$ cat config.mk
export PLATFORM = asap7
export DESIGN_NAME = cla_pipe_arbiter
export DESIGN_NICKNAME = d
export VERILOG_FILES = /design/src/rtl/cla_pipe_arbiter.sv
export SDC_FILE = /design/constraint.sdc
export NUM_CORES = 1
export LEC_CHECK = 0
export ABC_AREA = 1
export BUFFER_PORTS_ARGS = -buffer_cell BUFx4_ASAP7_75t_R
export CAP_MARGIN = 15
export CORE_ASPECT_RATIO = 0.6
export CORE_MARGIN = 0.5
export CORE_UTILIZATION = 40
export CORNER = TC
export CTS_CLUSTER_SIZE = 8
export DETAILED_ROUTE_END_ITERATION = 8
export PLACE_DENSITY_LB_ADDON = 0.1
export SLEW_MARGIN = 20
export SYNTH_ARGS = -nofsm -noshare
export SYNTH_HDL_FRONTEND = slang
export SYNTH_SLANG_ARGS = --single-unit
$ cat constraint.sdc
# times in ps, capacitances in fF
create_clock -name clk -period 550 [get_ports clk]
set_clock_uncertainty 15 [all_clocks]
set_input_delay 110 -clock clk [delete_from_list [all_inputs] [get_ports clk]]
set_output_delay 110 -clock clk [all_outputs]
set_load 1 [all_outputs]
$ cat src/rtl/cla_pipe_arbiter.sv
`default_nettype none
// +--------------------------------------------------------------------------+
// | cla_pipe_arbiter: round-robin share of one pipelined CLA between two     |
// | requesters, with a tag shadow pipe. Option macro: CLA_PIPE_ARB_PERF_EN   |
// | Revision: 1.0                                                            |
// +--------------------------------------------------------------------------+
module cla_pipe_arbiter #(
   parameter int WIDTH        = 32,
   parameter int LATENCY      = 5,
   parameter int MAX_INFLIGHT = 5
) (
   input  logic             clk,
   input  logic             rst_n,
   input  logic             req0_valid,
   output logic             req0_ready,
   input  logic [WIDTH-1:0] req0_a,
   input  logic [WIDTH-1:0] req0_b,
   input  logic             req0_cin,
   input  logic             req1_valid,
   output logic             req1_ready,
   input  logic [WIDTH-1:0] req1_a,
   input  logic [WIDTH-1:0] req1_b,
   input  logic             req1_cin,
   output logic             res0_valid,
   output logic             res1_valid,
   output logic [WIDTH-1:0] res_sum,
   output logic             res_cout,
   output logic [WIDTH-1:0] add_a,
   output logic [WIDTH-1:0] add_b,
   output logic             add_cin,
   input  logic [WIDTH-1:0] add_sum,
   input  logic             add_cout,
`ifdef CLA_PIPE_ARB_PERF_EN
   output logic [31:0]      perf_grant0,
   output logic [31:0]      perf_grant1,
   output logic [31:0]      perf_stall,
   input  logic             perf_clr,
`endif
   output logic             busy
);

   localparam int CNT_W = $clog2(MAX_INFLIGHT + 1);

   logic               ptr_q, ptr_d;
   logic [CNT_W-1:0]   count_q, count_d;
   logic [WIDTH-1:0]   add_a_q, add_a_d, add_b_q, add_b_d;
   logic               add_cin_q, add_cin_d;
   logic [LATENCY-1:0] tag_vld_q, tag_vld_d, tag_id_q, tag_id_d;
   logic               res0_valid_q, res0_valid_d, res1_valid_q, res1_valid_d;
   logic [WIDTH-1:0]   res_sum_q, res_sum_d;
   logic               res_cout_q, res_cout_d;
   logic               busy_q, busy_d;
   logic               slot_ok, grant0, grant1, grant, done;

   always_comb begin
      slot_ok = (count_q < CNT_W'(MAX_INFLIGHT));
      grant0  = slot_ok && req0_valid && (!req1_valid || !ptr_q);
      grant1  = slot_ok && req1_valid && (!req0_valid || ptr_q);
      grant   = grant0 || grant1;
      done    = tag_vld_q[LATENCY-1];

      // Pointer always names the requester that did not just win.
      ptr_d = grant ? grant0 : ptr_q;

      add_a_d   = add_a_q;
      add_b_d   = add_b_q;
      add_cin_d = add_cin_q;
      if (grant0) begin
         add_a_d   = req0_a;
         add_b_d   = req0_b;
         add_cin_d = req0_cin;
      end else if (grant1) begin
         add_a_d   = req1_a;
         add_b_d   = req1_b;
         add_cin_d = req1_cin;
      end

      tag_vld_d    = '0;
      tag_id_d     = '0;
      tag_vld_d[0] = grant;
      tag_id_d[0]  = grant1;
      for (int i = 1; i < LATENCY; i++) begin
         tag_vld_d[i] = tag_vld_q[i-1];
         tag_id_d[i]  = tag_id_q[i-1];
      end

      case ({grant, done})
         2'b10:   count_d = count_q + CNT_W'(1);
         2'b01:   count_d = count_q - CNT_W'(1);
         default: count_d = count_q;
      endcase
      busy_d = (count_d != '0);

      res0_valid_d = done && !tag_id_q[LATENCY-1];
      res1_valid_d = done &&  tag_id_q[LATENCY-1];
      res_sum_d    = done ? add_sum  : res_sum_q;
      res_cout_d   = done ? add_cout : res_cout_q;
   end

   always_ff @(posedge clk or negedge rst_n) begin
      if (!rst_n) begin
         ptr_q        <= 1'b0;
         count_q      <= '0;
         add_a_q      <= '0;
         add_b_q      <= '0;
         add_cin_q    <= 1'b0;
         tag_vld_q    <= '0;
         tag_id_q     <= '0;
         res0_valid_q <= 1'b0;
         res1_valid_q <= 1'b0;
         res_sum_q    <= '0;
         res_cout_q   <= 1'b0;
         busy_q       <= 1'b0;
      end else begin
         ptr_q        <= ptr_d;
         count_q      <= count_d;
         add_a_q      <= add_a_d;
         add_b_q      <= add_b_d;
         add_cin_q    <= add_cin_d;
         tag_vld_q    <= tag_vld_d;
         tag_id_q     <= tag_id_d;
         res0_valid_q <= res0_valid_d;
         res1_valid_q <= res1_valid_d;
         res_sum_q    <= res_sum_d;
         res_cout_q   <= res_cout_d;
         busy_q       <= busy_d;
      end
   end

   assign req0_ready = grant0;
   assign req1_ready = grant1;
   assign add_a      = add_a_q;
   assign add_b      = add_b_q;
   assign add_cin    = add_cin_q;
   assign res0_valid = res0_valid_q;
   assign res1_valid = res1_valid_q;
   assign res_sum    = res_sum_q;
   assign res_cout   = res_cout_q;
   assign busy       = busy_q;

`ifdef CLA_PIPE_ARB_PERF_EN
   logic [31:0] perf_grant0_q, perf_grant0_d;
   logic [31:0] perf_grant1_q, perf_grant1_d;
   logic [31:0] perf_stall_q, perf_stall_d;

   // Clear wins over a same-cycle increment.
   always_comb begin
      perf_grant0_d = perf_grant0_q + {31'd0, grant0};
      perf_grant1_d = perf_grant1_q + {31'd0, grant1};
      perf_stall_d  = perf_stall_q + {31'd0, (req0_valid || req1_valid) && !grant};
      if (perf_clr) begin
         perf_grant0_d = '0;
         perf_grant1_d = '0;
         perf_stall_d  = '0;
      end
   end

   always_ff @(posedge clk or negedge rst_n) begin
      if (!rst_n) begin
         perf_grant0_q <= '0;
         perf_grant1_q <= '0;
         perf_stall_q  <= '0;
      end else begin
         perf_grant0_q <= perf_grant0_d;
         perf_grant1_q <= perf_grant1_d;
         perf_stall_q  <= perf_stall_d;
      end
   end

   assign perf_grant0 = perf_grant0_q;
   assign perf_grant1 = perf_grant1_q;
   assign perf_stall  = perf_stall_q;
`endif

endmodule
`default_nettype wire

Word-level counts from Yosys, hierarchy flattened

Index checks and enable logic that the tools add are counted.

$add $sub $neg: 2
Order comparisons: 1
Eq/ne operators: 2
Mux-type cells: 7
Reduce and logical (&&, ||, !) cells: 15

Operators by type and width:

| operator                                                              | count |
|---|---|
| 32-bit 2-to-1 mux                                                     | 4 |
| 1-bit logical AND                                                     | 6 |
| 3-bit one-hot mux with 2 select lines                                 | 1 |
| 1-bit logical NOT                                                     | 4 |
| 3-bit by 1-bit adder with 3-bit output, second input constant         | 1 |
| 1-bit logical OR                                                      | 3 |
| 3-bit less-than comparator, second input constant                     | 1 |
| 3-bit nonzero test                                                    | 1 |
| 3-bit by 1-bit subtractor with 3-bit output, second input constant    | 1 |
| 2-bit by 1-bit equality test with 1-bit output, second input constant | 1 |
| 2-bit equality test, second input constant                            | 1 |
| 1-bit 2-to-1 mux                                                      | 2 |
| 2-bit nonzero test                                                    | 1 |

Register bits: 115
Input bits: 167
Logic and storage cells: 39

Longest topological paths before layout

Gate-level depths: netlist (run 1).

Word-level depth: 7
Gate-level depth with buffers: 9
Mapped depth without buffers: 8

Worst setup path after synthesis (run 1)

No wires, ideal clock.

Path type: input to output
From: in req1_valid
To: out req0_ready
Data arrival time: 227.2 ps
Slack: 197.8 ps
Cell stages on the path: 5
Buffers on the path: 2
Cells stage by stage: INVx1 -> OAI21x1 -> NOR2x1 -> BUFx3 -> BUFx2

Cells in the longest elaborated chain, start to end: 3

Ends and longest elaborated chain:

| element           | RTL line | source |
|---|---|---|
| from (decl)       | 19       | `input logic req1_valid,` |
| 1-bit logical NOT | 57       | `grant0 = slot_ok && req0_valid && (!req1_valid \|\| !ptr_q);` |
| 1-bit logical OR  | 57       |  |
| 1-bit logical AND | 57       |  |
| to (decl)         | 15       | `output logic req0_ready,` |

No other way between the ends.

Worst setup path in the final report (run 1)

From: reg count_q[0]
To: out req1_ready

Cells in the longest elaborated chain, start to end: 3

Ends and longest elaborated chain:

| element                        | RTL line | source |
|---|---|---|
| from (decl)                    | 45       | `logic [CNT_W-1:0] count_q, count_d;` |
| from (signal assigned)         | 116      | `count_q <= count_d;` |
| 3-bit less-than comparator     | 56       | `slot_ok = (count_q < CNT_W'(MAX_INFLIGHT));` |
| 1-bit logical AND (2 in a row) | 58       | `grant1 = slot_ok && req1_valid && (!req0_valid \|\| ptr_q);` |
| to (decl)                      | 20       | `output logic req1_ready,` |

No other way between the ends.

==> summary.md, run 1 <==
| Metric | Value |
|---|---|
| H-tree level count | 4 |
| Antenna-violating nets left | 0 |
| Post-CTS setup buffer count | 0 |
| Iteration count of the initial detailed-routing pass | 3 |
| Total negative setup slack | 0 ps |
| Nature of the critical path startpoint | register |
| Setup slack after layout | ~120 ps |
| Final weighted congestion of routability-driven global placement | 0.562 |
| Worst-path fanout max | 14 |
| Routed length per placed instance | a little under 2 microns |
| Required time of the critical path | between 400 and 500 ps |
| Starting Density | between 40 and 50% |
| Width of the die | 19.5 microns |
| Largest vdd supply drop | 4.34 mV |
| Worst setup slack after placement | between 100 and 150 ps |
| Worst endpoint data arrival time | ~310 ps |
| Remaining DRCs | 0 |
| Overall routed net length | a little over 2000 microns |
| Clock tree from TritonCTS | built |
| Core footprint | roughly 200 sq um |
| Hold Crit Class | input pin to asynchronous set/reset pin |
| Number of standard cells in the final layout excluding fillers | between 1k and 1.5k |
| Avg Synthesized Cell Area | about 0.14 sq um |
| Via count normalized by instance count | 6.51 |
| Clock network latency to the later pin of the worst-skew pair | roughly 83 ps |
| RSZ-0062 raised after global routing | false |
| Ant diodes | 0 |
| Placed cells | around 1k |
| Fraction of final layout cells sized beyond drive strength 1 | about 33% |
| Max_slew headroom | 44.5% |
| Cells after synthesis | ~570 |
| Fin crit period | ~430 ps |
| DR iter-0 viols | approximately 180 |
| Final Hold Vio Count | 0 |
| FF+latch count, synth | approximately 120 |
| Area Growth Syn to Fin | 47.5% |
| Static leakage | about 0.086 uW |
| Maximum number of pins on one net before global-route repair | between 90 and 100 |
| Worst hold slack | 18.7 ps |
| Transition time at the pin with the least slew margin | between 150 and 200 ps |
| Period utilization | about 79% |
| Net count reported at finish | between 1k and 1.5k |
| Clock root cell | BUFx4_ASAP7_75t_R |
| Via count of the first global-routing pass | 6,548 |
| Area taken by flip-flops and latches | 43.6 sq um |
| Number of buffers added to fix hold violations after cts | 0 |
| Number of gates resized after cts | 0 |
| Synth Warn # | 1 |
| Die height | approximately 12 microns |
| Commonest cells after routing, fill and taps aside | 270 x BUFx4_ASAP7_75t_R, 117 x INVx1_ASAP7_75t_R, 115 x DFFASRHQNx1_ASAP7_75t_R, 115 x TIEHIx1_ASAP7_75t_R, 99 x AO21x1_ASAP7_75t_R |
| Setup-violating endpoint count in the final report | 0 |
| Most common cell after layout, fill and taps aside | BUFx4_ASAP7_75t_R |
| Area occupied by multi-input gates | slightly below 30 sq um |
| Count of final max-slew check failures | 0 |
| Boundary Pins | 270 |
| Number of filler cells placed in the layout | about 1.0k |
| Wire length of the first global-routing pass | approximately 3200 microns |
| Crit. End Element | output port |
| Std-Cell Rows | 40 |
| Via count | between 6k and 7k |
| Achievable clock frequency | about 2300 MHz |
| Port Buffers | around 270 |
| Longest Clk Path Bufs | 2 |
| Sum of overflow across all layers after global routing | 0 |
| Max-cap check violation count | 0 |
| Placed wire-length estimate | 1420 microns |
| Sinks on the clock net | 115 |
| Category of the most critical setup path | register to output port |
| DIE AREA | between 200 and 250 sq um |
| Synth unique cells | 19 |
| Power per standard cell area | 12,300 nW/um^2 |
| GRT Total Usage | a little over a tenth |
| Sequential fraction of the synthesis area | 53.3% |
| Post-synthesis cell area | just over 80 sq um |
| Clock Pin Slew Worst Setup and Hold Paths | approximately 14 ps |
| Run status | finished clean |
| Clock buffer count from CTS | 17 |
==> critical path: stages (launching register included) <==
cell	delay (ps)
DFFASRHQNx1_ASAP7_75t_R	88
AOI21x1_ASAP7_75t_R	68
NOR2x1_ASAP7_75t_R	34
BUFx4_ASAP7_75t_R	35
==> final timing paths <==
kind	start	endpoint	slack, ps	cells after the start
worst max-delay path	count_q[0]	req1_ready	116	3
worst min-delay path	rst_n	res_sum[3]	19	1
worst max register to register	count_q[0]	busy	144	8
worst min register to register	tag_id_q[3]	tag_id_q[4]	28	1
max in group asynchronous	rst_n	add_b[4]	383	3
min in group clk	tag_id_q[3]	tag_id_q[4]	28	1
==> cell type report <==
cell class                      count  area share (%)
Clock buffer                       28            4.47
Timing Repair Buffer              280            24.2
Tie cell                          115            4.17
Tap cell                           80            1.93
Clock inverter                      4           0.254
Sequential cell                   115            36.1
Inverter                          118            4.29
Multi-Input combinational cell    295            24.5
==> cells in the mapped netlist <==
library cell	n	area, sq um
NAND2x2_ASAP7_75t_R	2	0.292
BUFx2_ASAP7_75t_R	42	3.06
NAND2x1_ASAP7_75t_R	2	0.175
OR3x1_ASAP7_75t_R	65	5.69
NAND3x1_ASAP7_75t_R	4	0.642
DFFASRHQNx1_ASAP7_75t_R	115	43.6
BUFx6f_ASAP7_75t_R	1	0.146
AO21x1_ASAP7_75t_R	99	8.66
NOR2x2_ASAP7_75t_R	1	0.146
INVx1_ASAP7_75t_R	118	5.16
AOI21x1_ASAP7_75t_R	8	0.933
OAI21x1_ASAP7_75t_R	7	0.816
BUFx4f_ASAP7_75t_R	1	0.117
BUFx3_ASAP7_75t_R	1	0.0875
AO22x1_ASAP7_75t_R	65	8.53
AND2x2_ASAP7_75t_R	1	0.0875
TIEHIx1_ASAP7_75t_R	1	0.0437
XOR2x2_ASAP7_75t_R	1	0.160
NOR2x1_ASAP7_75t_R	40	3.50
==> registers in the layout (all words and copies together) (netlist names) <==
register    cells
add_a          32
add_b          32
res_sum        32
tag_id_q        5
tag_vld_q       5
count_q         3
add_cin         1
busy            1
ptr_q           1
res0_valid      1
res1_valid      1
res_cout        1
==> cells by family after synthesis <==
kind of cell / share of synthesized area (%)
AND/OR/NAND/NOR: 12.9
buffers and inverters: 10.5
AO/OA/AOI/OAI: 23.1
XOR/XNOR: 0.196
flip-flops: 53.3
other: 0.0534
==> power breakdown <==
part           switching (uW)  internal (uW)
logic                     307            373
clock network             103            202
registers                61.8            432
total                     471           1010
==> per-layer routing <==
| layer | up-vias | wire [microns] | global-route usage (%) |
|---|---|---|---|
| M1 | 2503 | - | - |
| M2 | 3530 | 746 | 24.1 |
| M3 | 521 | 890 | 18.5 |
| M4 | 181 | 261 | 5.76 |
| M5 | 0 | 114 | 4.14 |
| M6 | 0 | 0 | 0 |
| M7 | - | 0 | 0 |
==> through the flow <==
step | utilization [%] | area (sq um) | power, uW
after floorplan | - | 86.8 | 909
after global placement | 57.3 | 114 | 1160
after detailed placement | 57.3 | 114 | 1170
after CTS | 60.1 | 120 | 1480
after global routing | 60.7 | 121 | 1530
final | 60.7 | 121 | 1480
No activity file was read; power rests on OpenSTA's default activity.
==> run 2: changes to the inputs <==
Clock period 550 ps to 390 ps, I/O delays scaled along.
==> run 2 against run 1 <==
Sequential power is 40% higher. Highest routed layer unchanged. Non-clock buffer count rose by 7. Register-to-register slack got worse by 94 ps. Routed wire length rose by 2.0%. Sequential cell count stayed put. Clock-buffer cell count up 3. Final cell count rose by 0.58%. Total power increased by 41%. First-iteration DRC count decreased by 9.8%. Die area unchanged. Via count up 2.2%. Worst setup slack worse by 98 ps.
==> summary.md, run 2 (synthesized netlist as in run 1, its figures left out) <==
| Metric | Value |
|---|---|
| Nature of the critical path startpoint | register (unchanged) |
| Iteration count of the initial detailed-routing pass | 4 (was 3) |
| Period utilization | between 90% and 100% |
| Count of final max-slew check failures | 0 (unchanged) |
| Wire length of the first global-routing pass | 3270 microns (was 3170 microns) |
| H-tree level count | 4 (unchanged) |
| Max_slew headroom | 40.0% (was 44.5%) |
| DR iter-0 viols | 166 (was 184) |
| Fraction of final layout cells sized beyond drive strength 1 | 33.7% (was 33.3%) |
| Port Buffers | 269 (unchanged) |
| Maximum number of pins on one net before global-route repair | 68 (was 92) |
| Ant diodes | 0 (unchanged) |
| Boundary Pins | 270 (unchanged) |
| Run status | finished clean (unchanged) |
| Overall routed net length | 2050 microns (was 2010 microns) |
| Clock Pin Slew Worst Setup and Hold Paths | 13 ps (was 14 ps) |
| Via count of the first global-routing pass | 6,754 (was 6,548) |
| Comb pwr share | 46.4% (was 46.0%) |
| Net count reported at finish | 1,116 (was 1,109) |
| RSZ-0062 raised after global routing | false (unchanged) |
| Static leakage | 0.0857 uW (was 0.0862 uW) |
| Remaining DRCs | 0 (unchanged) |
| Share of total power consumed by net switching | 31.7% (was 31.9%) |
| Clock root cell | BUFx4_ASAP7_75t_R (unchanged) |
| Commonest cells after routing, fill and taps aside | 270 x BUFx4_ASAP7_75t_R, 117 x INVx1_ASAP7_75t_R, 115 x DFFASRHQNx1_ASAP7_75t_R, 115 x TIEHIx1_ASAP7_75t_R, 99 x AO21x1_ASAP7_75t_R (unchanged) |
| Final weighted congestion of routability-driven global placement | 0.585 (was 0.562) |
| Number of filler cells placed in the layout | 1,039 (was 1,045) |
| Number of standard cells in the final layout excluding fillers | 1,041 (was 1,035) |
| Worst setup slack after placement | 33.8 ps (was 142 ps) |
| Antenna-violating nets left | 0 (unchanged) |
| Crit. End Element | output port (unchanged) |
| Number of gates resized after cts | 0 (unchanged) |
| Area Growth Syn to Fin | 47.3% (was 47.5%) |
| Transition time at the pin with the least slew margin | 192 ps (was 177 ps) |
| Placed wire-length estimate | 1500 microns (was 1420 microns) |
| Width of the die | 19.5 microns (unchanged) |
| Routed length per placed instance | 1.97 microns (was 1.94 microns) |
| Via count | 6,886 (was 6,735) |
| Setup slack after layout | 17.7 ps (was 116 ps) |
| Achievable clock frequency | approximately 2700 MHz |
| Final Hold Vio Count | 0 (unchanged) |
| Clock buffer count from CTS | 17 (unchanged) |
| Internal Pwr Total | 1420 uW (was 1010 uW) |
| Clock group share of total power | 20.4% (was 20.6%) |
| Register share of total power | 33.2% (was 33.4%) |
| Max-cap check violation count | 0 (unchanged) |
| Sinks on the clock net | 115 (unchanged) |
| Worst-path fanout max | 13 (was 14) |
| Sum of overflow across all layers after global routing | 0 (unchanged) |
| Sw power | 662 uW (was 471 uW) |
| Std-Cell Rows | 40 (unchanged) |
| Die height | 12.1 microns (unchanged) |
| Utilization after layout | 60.6% (was 60.7%) |
| Longest Clk Path Bufs | 2 (unchanged) |
| Starting Density | 41.2% (unchanged) |
| Required time of the critical path | 297 ps (was 425 ps) |
| PnR Total Power | 2090 uW (was 1480 uW) |
| Largest vdd supply drop | 5.54 mV (was 4.34 mV) |
| Total negative setup slack | 0 ps (unchanged) |
| Core footprint | 199 sq um (unchanged) |
| Power per standard cell area | 17,300 nW/um^2 (was 12,300 nW/um^2) |
| Category of the most critical setup path | register to output port (unchanged) |
| Via count normalized by instance count | 6.61 (was 6.51) |
| Clock network latency to the later pin of the worst-skew pair | 83 ps (about the same) |
| Most common cell after layout, fill and taps aside | BUFx4_ASAP7_75t_R (unchanged) |
| GRT Total Usage | 10.8% (was 10.5%) |
| Hold Crit Class | input pin to asynchronous set/reset pin (unchanged) |
| Placed cells | 1,005 (was 1,000) |
| Worst endpoint data arrival time | 279 ps (was 309 ps) |
| DIE AREA | 235 sq um (unchanged) |
| Clock tree from TritonCTS | built (unchanged) |
| Setup-violating endpoint count in the final report | 0 (unchanged) |
| Fin crit period | ~370 ps |
run 2: path summary, 6_finish.rpt:
| check | slack, ps | depth (start not counted) | endpoint | start |
|---|---|---|---|---|
| setup / recovery | 18 | 4 | req0_ready | count_q[2] |
| hold / removal | 6 | 2 | add_b[4] | rst_n |
| setup reg to reg | 51 | 5 | add_b[5] | ptr_q |
| hold reg to reg | 27 | 1 | tag_id_q[3] | tag_id_q[2] |
| max in group asynchronous | 217 | 3 | add_b[17] | rst_n |
| min in group clk | 7 | 2 | res_sum[15] | add_sum[15] |
run 2: stage by stage:
stage               instance area, sq um  hold WS, ps
floorplan                           86.8         31.6
global placement                     115         31.6
detailed placement                   115         31.9
CTS                                  120         2.59
global route                         121        0.865
finish                               121         6.14
run 2: timing repair:
item                                    in CTS  in global routing
hold endpoints to repair                     3                  0
setup buffers                                1                  3
endpoints found under the setup margin       1                  1
hold buffers                                 1                  0
run 2: critical path, cell delays in order (launching register included):
cell and delay, ps:
DFFASRHQNx1_ASAP7_75t_R 74, AOI21x1_ASAP7_75t_R 24, BUFx3_ASAP7_75t_R 35, NOR2x1_ASAP7_75t_R 26
BUFx4_ASAP7_75t_R 33
run 2: per-layer routing:
| layer | vias to the layer above | track usage, % | wire [microns] |
|---|---|---|---|
| M7 | - | 0 | 0 |
| M6 | 0 | 0 | 0 |
| M5 | 0 | 4.14 | 122 |
| M4 | 179 | 5.81 | 290 |
| M3 | 598 | 19.0 | 888 |
| M2 | 3593 | 24.9 | 750 |
| M1 | 2516 | - | - |
run 2: final cells by class:
type | count | area, sq um | share of cell area (%)
Tie cell | 115 | 5.03 | 4.17
Multi-Input combinational cell | 295 | 29.6 | 24.6
Inverter | 118 | 5.18 | 4.29
Tap cell | 80 | 2.33 | 1.93
Clock buffer | 31 | 5.63 | 4.67
Timing Repair Buffer | 287 | 29.2 | 24.2
Sequential cell | 115 | 43.6 | 36.2
run 2: power by group through the flow:
stage | combinational [uW] | sequential [uW] | clock, uW
after CTS | 964 | 696 | 431
final | 967 | 693 | 426
after global placement | 945 | 703 | 0
after floorplan | 597 | 684 | 0
after global routing | 1020 | 704 | 444
after detailed placement | 955 | 705 | 0
==> run 3: changes to the inputs <==
Settings changed: ABC_AREA 1 to unset.
==> run 3 against run 2 <==
Utilization decreased by 2.8 points. Maximum frequency about the same. Largest power group is now the clock network. Synthesized area up 6.7%. Register-to-register slack gained 33 ps. Routed wire length is 7.9% higher. First-iteration DRC count is 1.8% lower. Via count up 5.5%. Total power down 67%. Clock-buffer cell count shrank 7. Combinational power decreased by 89%. Worst setup slack gained 0.058 ps. Global-route usage grew 0.22 points.
==> summary.md, run 3 <==
| Metric | Value |
|---|---|
| Antenna-violating nets left | 0 (unchanged) |
| Nature of the critical path startpoint | register (unchanged) |
| Crit. End Element | output port (unchanged) |
| Sum of overflow across all layers after global routing | 0 (unchanged) |
| Synth unique cells | 24 (was 19) |
| Destination of the worst register-to-register timing path | add_b[23] (was add_b[5]) |
| Post-synthesis cell area | 87.3 sq um (was 81.8 sq um) |
| Area Growth Syn to Fin | 42.8% (was 47.3%) |
| DIE AREA | 250 sq um (was 235 sq um) |
| Setup slack after layout | 17.8 ps (was 17.7 ps) |
| Most frequent cell after synthesis | AO21x1_ASAP7_75t_R (was INVx1_ASAP7_75t_R) |
| Largest vdd supply drop | 3.18 mV (was 5.54 mV) |
| Std-Cell Rows | 42 (was 40) |
| Max_slew headroom | 61.5% (was 40.0%) |
| Boundary Pins | 270 (unchanged) |
| H-tree level count | 4 (unchanged) |
| Port Buffers | 269 (unchanged) |
| Worst setup slack after placement | 70.6 ps (was 33.8 ps) |
| Clock network latency to the later pin of the worst-skew pair | 82 ps (was 83 ps) |
| Power per standard cell area | 5500 nW/um^2 (was 17,300 nW/um^2) |
| Post-detailed-placement cell area | 119 sq um (was 115 sq um) |
| Avg Synthesized Cell Area | 0.138 sq um (was 0.143 sq um) |
| Achievable clock frequency | 2690 MHz (about the same) |
| Top-area cell type share of the netlist area | 49.9% (was 53.3%) |
| DR iter-0 viols | 163 (was 166) |
| Leading post-synthesis cells by cell area | DFFASRHQNx1_ASAP7_75t_R 50%, AO21x1_ASAP7_75t_R 13%, AND2x2_ASAP7_75t_R 9.9%, OA211x2_ASAP7_75t_R 8.8%, INVx1_ASAP7_75t_R 5.7% (was DFFASRHQNx1_ASAP7_75t_R 53%, AO21x1_ASAP7_75t_R 11%, AO22x1_ASAP7_75t_R 10%, OR3x1_ASAP7_75t_R 6.9%, INVx1_ASAP7_75t_R 6.3%) |
| Clock buffer count from CTS | 17 (unchanged) |
| Fraction of final layout cells sized beyond drive strength 1 | 52.6% (was 33.7%) |
| Hold Crit Class | input pin to register (was input pin to asynchronous set/reset pin) |
| RSZ-0062 raised after global routing | false (unchanged) |
| Via count normalized by instance count | 6.59 (was 6.61) |
| Post-synth ARST share | 100% (unchanged) |
| Clock tree from TritonCTS | built (unchanged) |
| Required time of the critical path | 297 ps (about the same) |
| Min-Delay Path Depth | 2 |
| Number of standard cells in the final layout excluding fillers | 1,102 (was 1,041) |
| Complex-gate fraction of the synthesized area | 27.2% (was 23.1%) |
| Count of final max-slew check failures | 0 (unchanged) |
| Starting Density | 40.5% (was 41.2%) |
| Post-synth top cells | 125 x AO21x1_ASAP7_75t_R, 115 x DFFASRHQNx1_ASAP7_75t_R, 114 x INVx1_ASAP7_75t_R (was 118 x INVx1_ASAP7_75t_R, 115 x DFFASRHQNx1_ASAP7_75t_R, 99 x AO21x1_ASAP7_75t_R) |
| Clock Pin Slew Worst Setup and Hold Paths | 14 ps (was 13 ps) |
| Longest Clk Path Bufs | 2 (unchanged) |
| GRT Total Usage | 11.0% (was 10.8%) |
| Dominant synthesized flop cell | DFFASRHQNx1_ASAP7_75t_R (unchanged) |
| Area leader, netlist | DFFASRHQNx1_ASAP7_75t_R (unchanged) |
| Combinational family with the most area after synthesis | compound AO/OA/AOI/OAI gates (unchanged) |
| Worst hold slack | 7.54 ps (was 6.14 ps) |
| Maximum number of pins on one net before global-route repair | 67 (was 68) |
| Category of the most critical setup path | register to output port (unchanged) |
| Via count | 7,264 (was 6,886) |
| Transition time at the pin with the least slew margin | 123 ps (was 192 ps) |
| Static leakage | 0.123 uW (was 0.0857 uW) |
| Worst R2R Setup Slack | 83 ps (was 51 ps) |
| Routed length per placed instance | 2.01 microns (was 1.97 microns) |
| Synth Warn # | 1 (unchanged) |
| Number of filler cells placed in the layout | 1,186 (was 1,039) |
| Worst endpoint data arrival time | 279 ps (about the same) |
| Remaining DRCs | 0 (unchanged) |
| Net count reported at finish | 1,173 (was 1,116) |
| Die height | 12.4 microns (was 12.1 microns) |
| Synthesized-area fraction occupied by adder cells | 0% (unchanged) |
| Max-cap check violation count | 0 (unchanged) |
| Critical register-to-register path startpoint | ptr_q (unchanged) |
| Wire length of the first global-routing pass | 3440 microns (was 3270 microns) |
| Register-to-Register Path Depth | 4 (was 5) |
| Iteration count of the initial detailed-routing pass | 4 (unchanged) |
| Overall routed net length | 2210 microns (was 2050 microns) |
| Clock root cell | BUFx4_ASAP7_75t_R (unchanged) |
| Core footprint | 216 sq um (was 199 sq um) |
| Simple logic cell fraction of the synthesized area | 11.1% (was 12.9%) |
| Startpoint of the lowest-slack hold path | add_sum[21] |
| Post-route cell area | 125 sq um (was 121 sq um) |
| Via count of the first global-routing pass | 6,897 (was 6,754) |
| Total negative setup slack | 0 ps (unchanged) |
| Most common cell after layout, fill and taps aside | BUFx4_ASAP7_75t_R (unchanged) |
| Fin crit period | 372 ps (about the same) |
| Width of the die | 20.1 microns (was 19.5 microns) |
| Placed cells | 1,064 (was 1,005) |
| Ant diodes | 0 (unchanged) |
| Final weighted congestion of routability-driven global placement | 0.541 (was 0.585) |
| Worst-path fanout max | 6 (was 13) |
| Sinks on the clock net | 115 (unchanged) |
| Cells after synthesis | 635 (was 574) |
| Period utilization | 95.4% (was 95.5%) |
| Sequential fraction of the synthesis area | 49.9% (was 53.3%) |
| Final Hold Vio Count | 0 (unchanged) |
| Placed wire-length estimate | 1570 microns (was 1500 microns) |
| Run status | finished clean (unchanged) |
| Post-synthesis xor/xnor area fraction | 0.551% (was 0.196%) |
| FF+latch count, synth | 115 (unchanged) |
| Setup-violating endpoint count in the final report | 0 (unchanged) |
| Commonest cells after routing, fill and taps aside | 269 x BUFx4_ASAP7_75t_R, 125 x AO21x1_ASAP7_75t_R, 115 x DFFASRHQNx1_ASAP7_75t_R, 115 x TIEHIx1_ASAP7_75t_R, 114 x INVx1_ASAP7_75t_R (was 270 x BUFx4_ASAP7_75t_R, 117 x INVx1_ASAP7_75t_R, 115 x DFFASRHQNx1_ASAP7_75t_R, 115 x TIEHIx1_ASAP7_75t_R, 99 x AO21x1_ASAP7_75t_R) |
| Worst hold endpoint | res_sum[21] |
## run 3: cell count changes in the layout (fill, tap and decap cells not counted), moves of 26 or more
cell | before | now
AO22x1_ASAP7_75t_R | 65 | 0
OR3x1_ASAP7_75t_R | 65 | 0
NOR2x1_ASAP7_75t_R | 40 | 4
OA211x2_ASAP7_75t_R | 0 | 66
AO21x1_ASAP7_75t_R | 99 | 125
AO21x2_ASAP7_75t_R | 0 | 41
AND2x2_ASAP7_75t_R | 1 | 99
## run 3: cells by family (layout without fill, tap and decap cells)
group	Yosys count	in the layout
flip-flops	115	115
buffers and inverters	167	436
AND/OR/NAND/NOR	110	110
XOR/XNOR	3	3
other	1	115
AO/OA/AOI/OAI	239	239
## run 3: through the flow
step	util (%)	power (uW)
after floorplan	-	249
after global placement	55.2	305
after detailed placement	55.2	305
after CTS	57.6	691
after global routing	57.9	707
final	57.9	685
## run 3: routing by layer
| layer | global-route usage, % | wire, microns |
|---|---|---|
| M5 | 3.16 | 102 |
| M6 | 0 | 0 |
| M2 | 27.8 | 918 |
| M4 | 5.69 | 318 |
| M3 | 18.0 | 874 |
| M7 | 0 | 0 |
## run 3: layout make-up
type / instances / area [sq um] / share of cell area [%]
flip-flops and latches: 115 / 43.6 / 35.0
inverters: 116 / 5.12 / 4.10
tie cells: 115 / 5.03 / 4.03
well taps: 84 / 2.45 / 1.96
multi-input cells: 352 / 34.0 / 27.2
clock buffers: 24 / 4.48 / 3.59
clock inverters: 7 / 0.539 / 0.433
repair buffers: 289 / 29.6 / 23.7
## run 3: worst max path at each step
stage	from	end	slack, ps
2_1_floorplan	req1_valid	req0_ready	143
3_3_place_gp	req1_valid	add_b[23]	71
3_5_place_dp	req0_valid	add_a[23]	71
4_1_cts	count_q[2]	req1_ready	1
5_1_grt	count_q[1]	req1_ready	5
6_report	count_q[1]	req1_ready	18
## run 3: timing repair
item	in CTS	in global routing
endpoints found under the hold margin	8	0
setup endpoints to repair	0	1
setup buffers	0	6
gates resized for setup	0	1
hold buffers	1	0
## run 3: report_power, final
part / switching [uW] / leakage (uW) / internal [uW]
sequential: 0.733 / 0.0164 / 193
clock: 144 / 0.00715 / 240
combinational: 45.3 / 0.0990 / 62.9
## run 3: worst max-delay path, cell delays in order, from the launching register on
cell,delay [ps]
DFFASRHQNx1_ASAP7_75t_R,77
AO21x2_ASAP7_75t_R,39
INVx1_ASAP7_75t_R,22
AOI211x1_ASAP7_75t_R,26
BUFx4f_ASAP7_75t_R,32
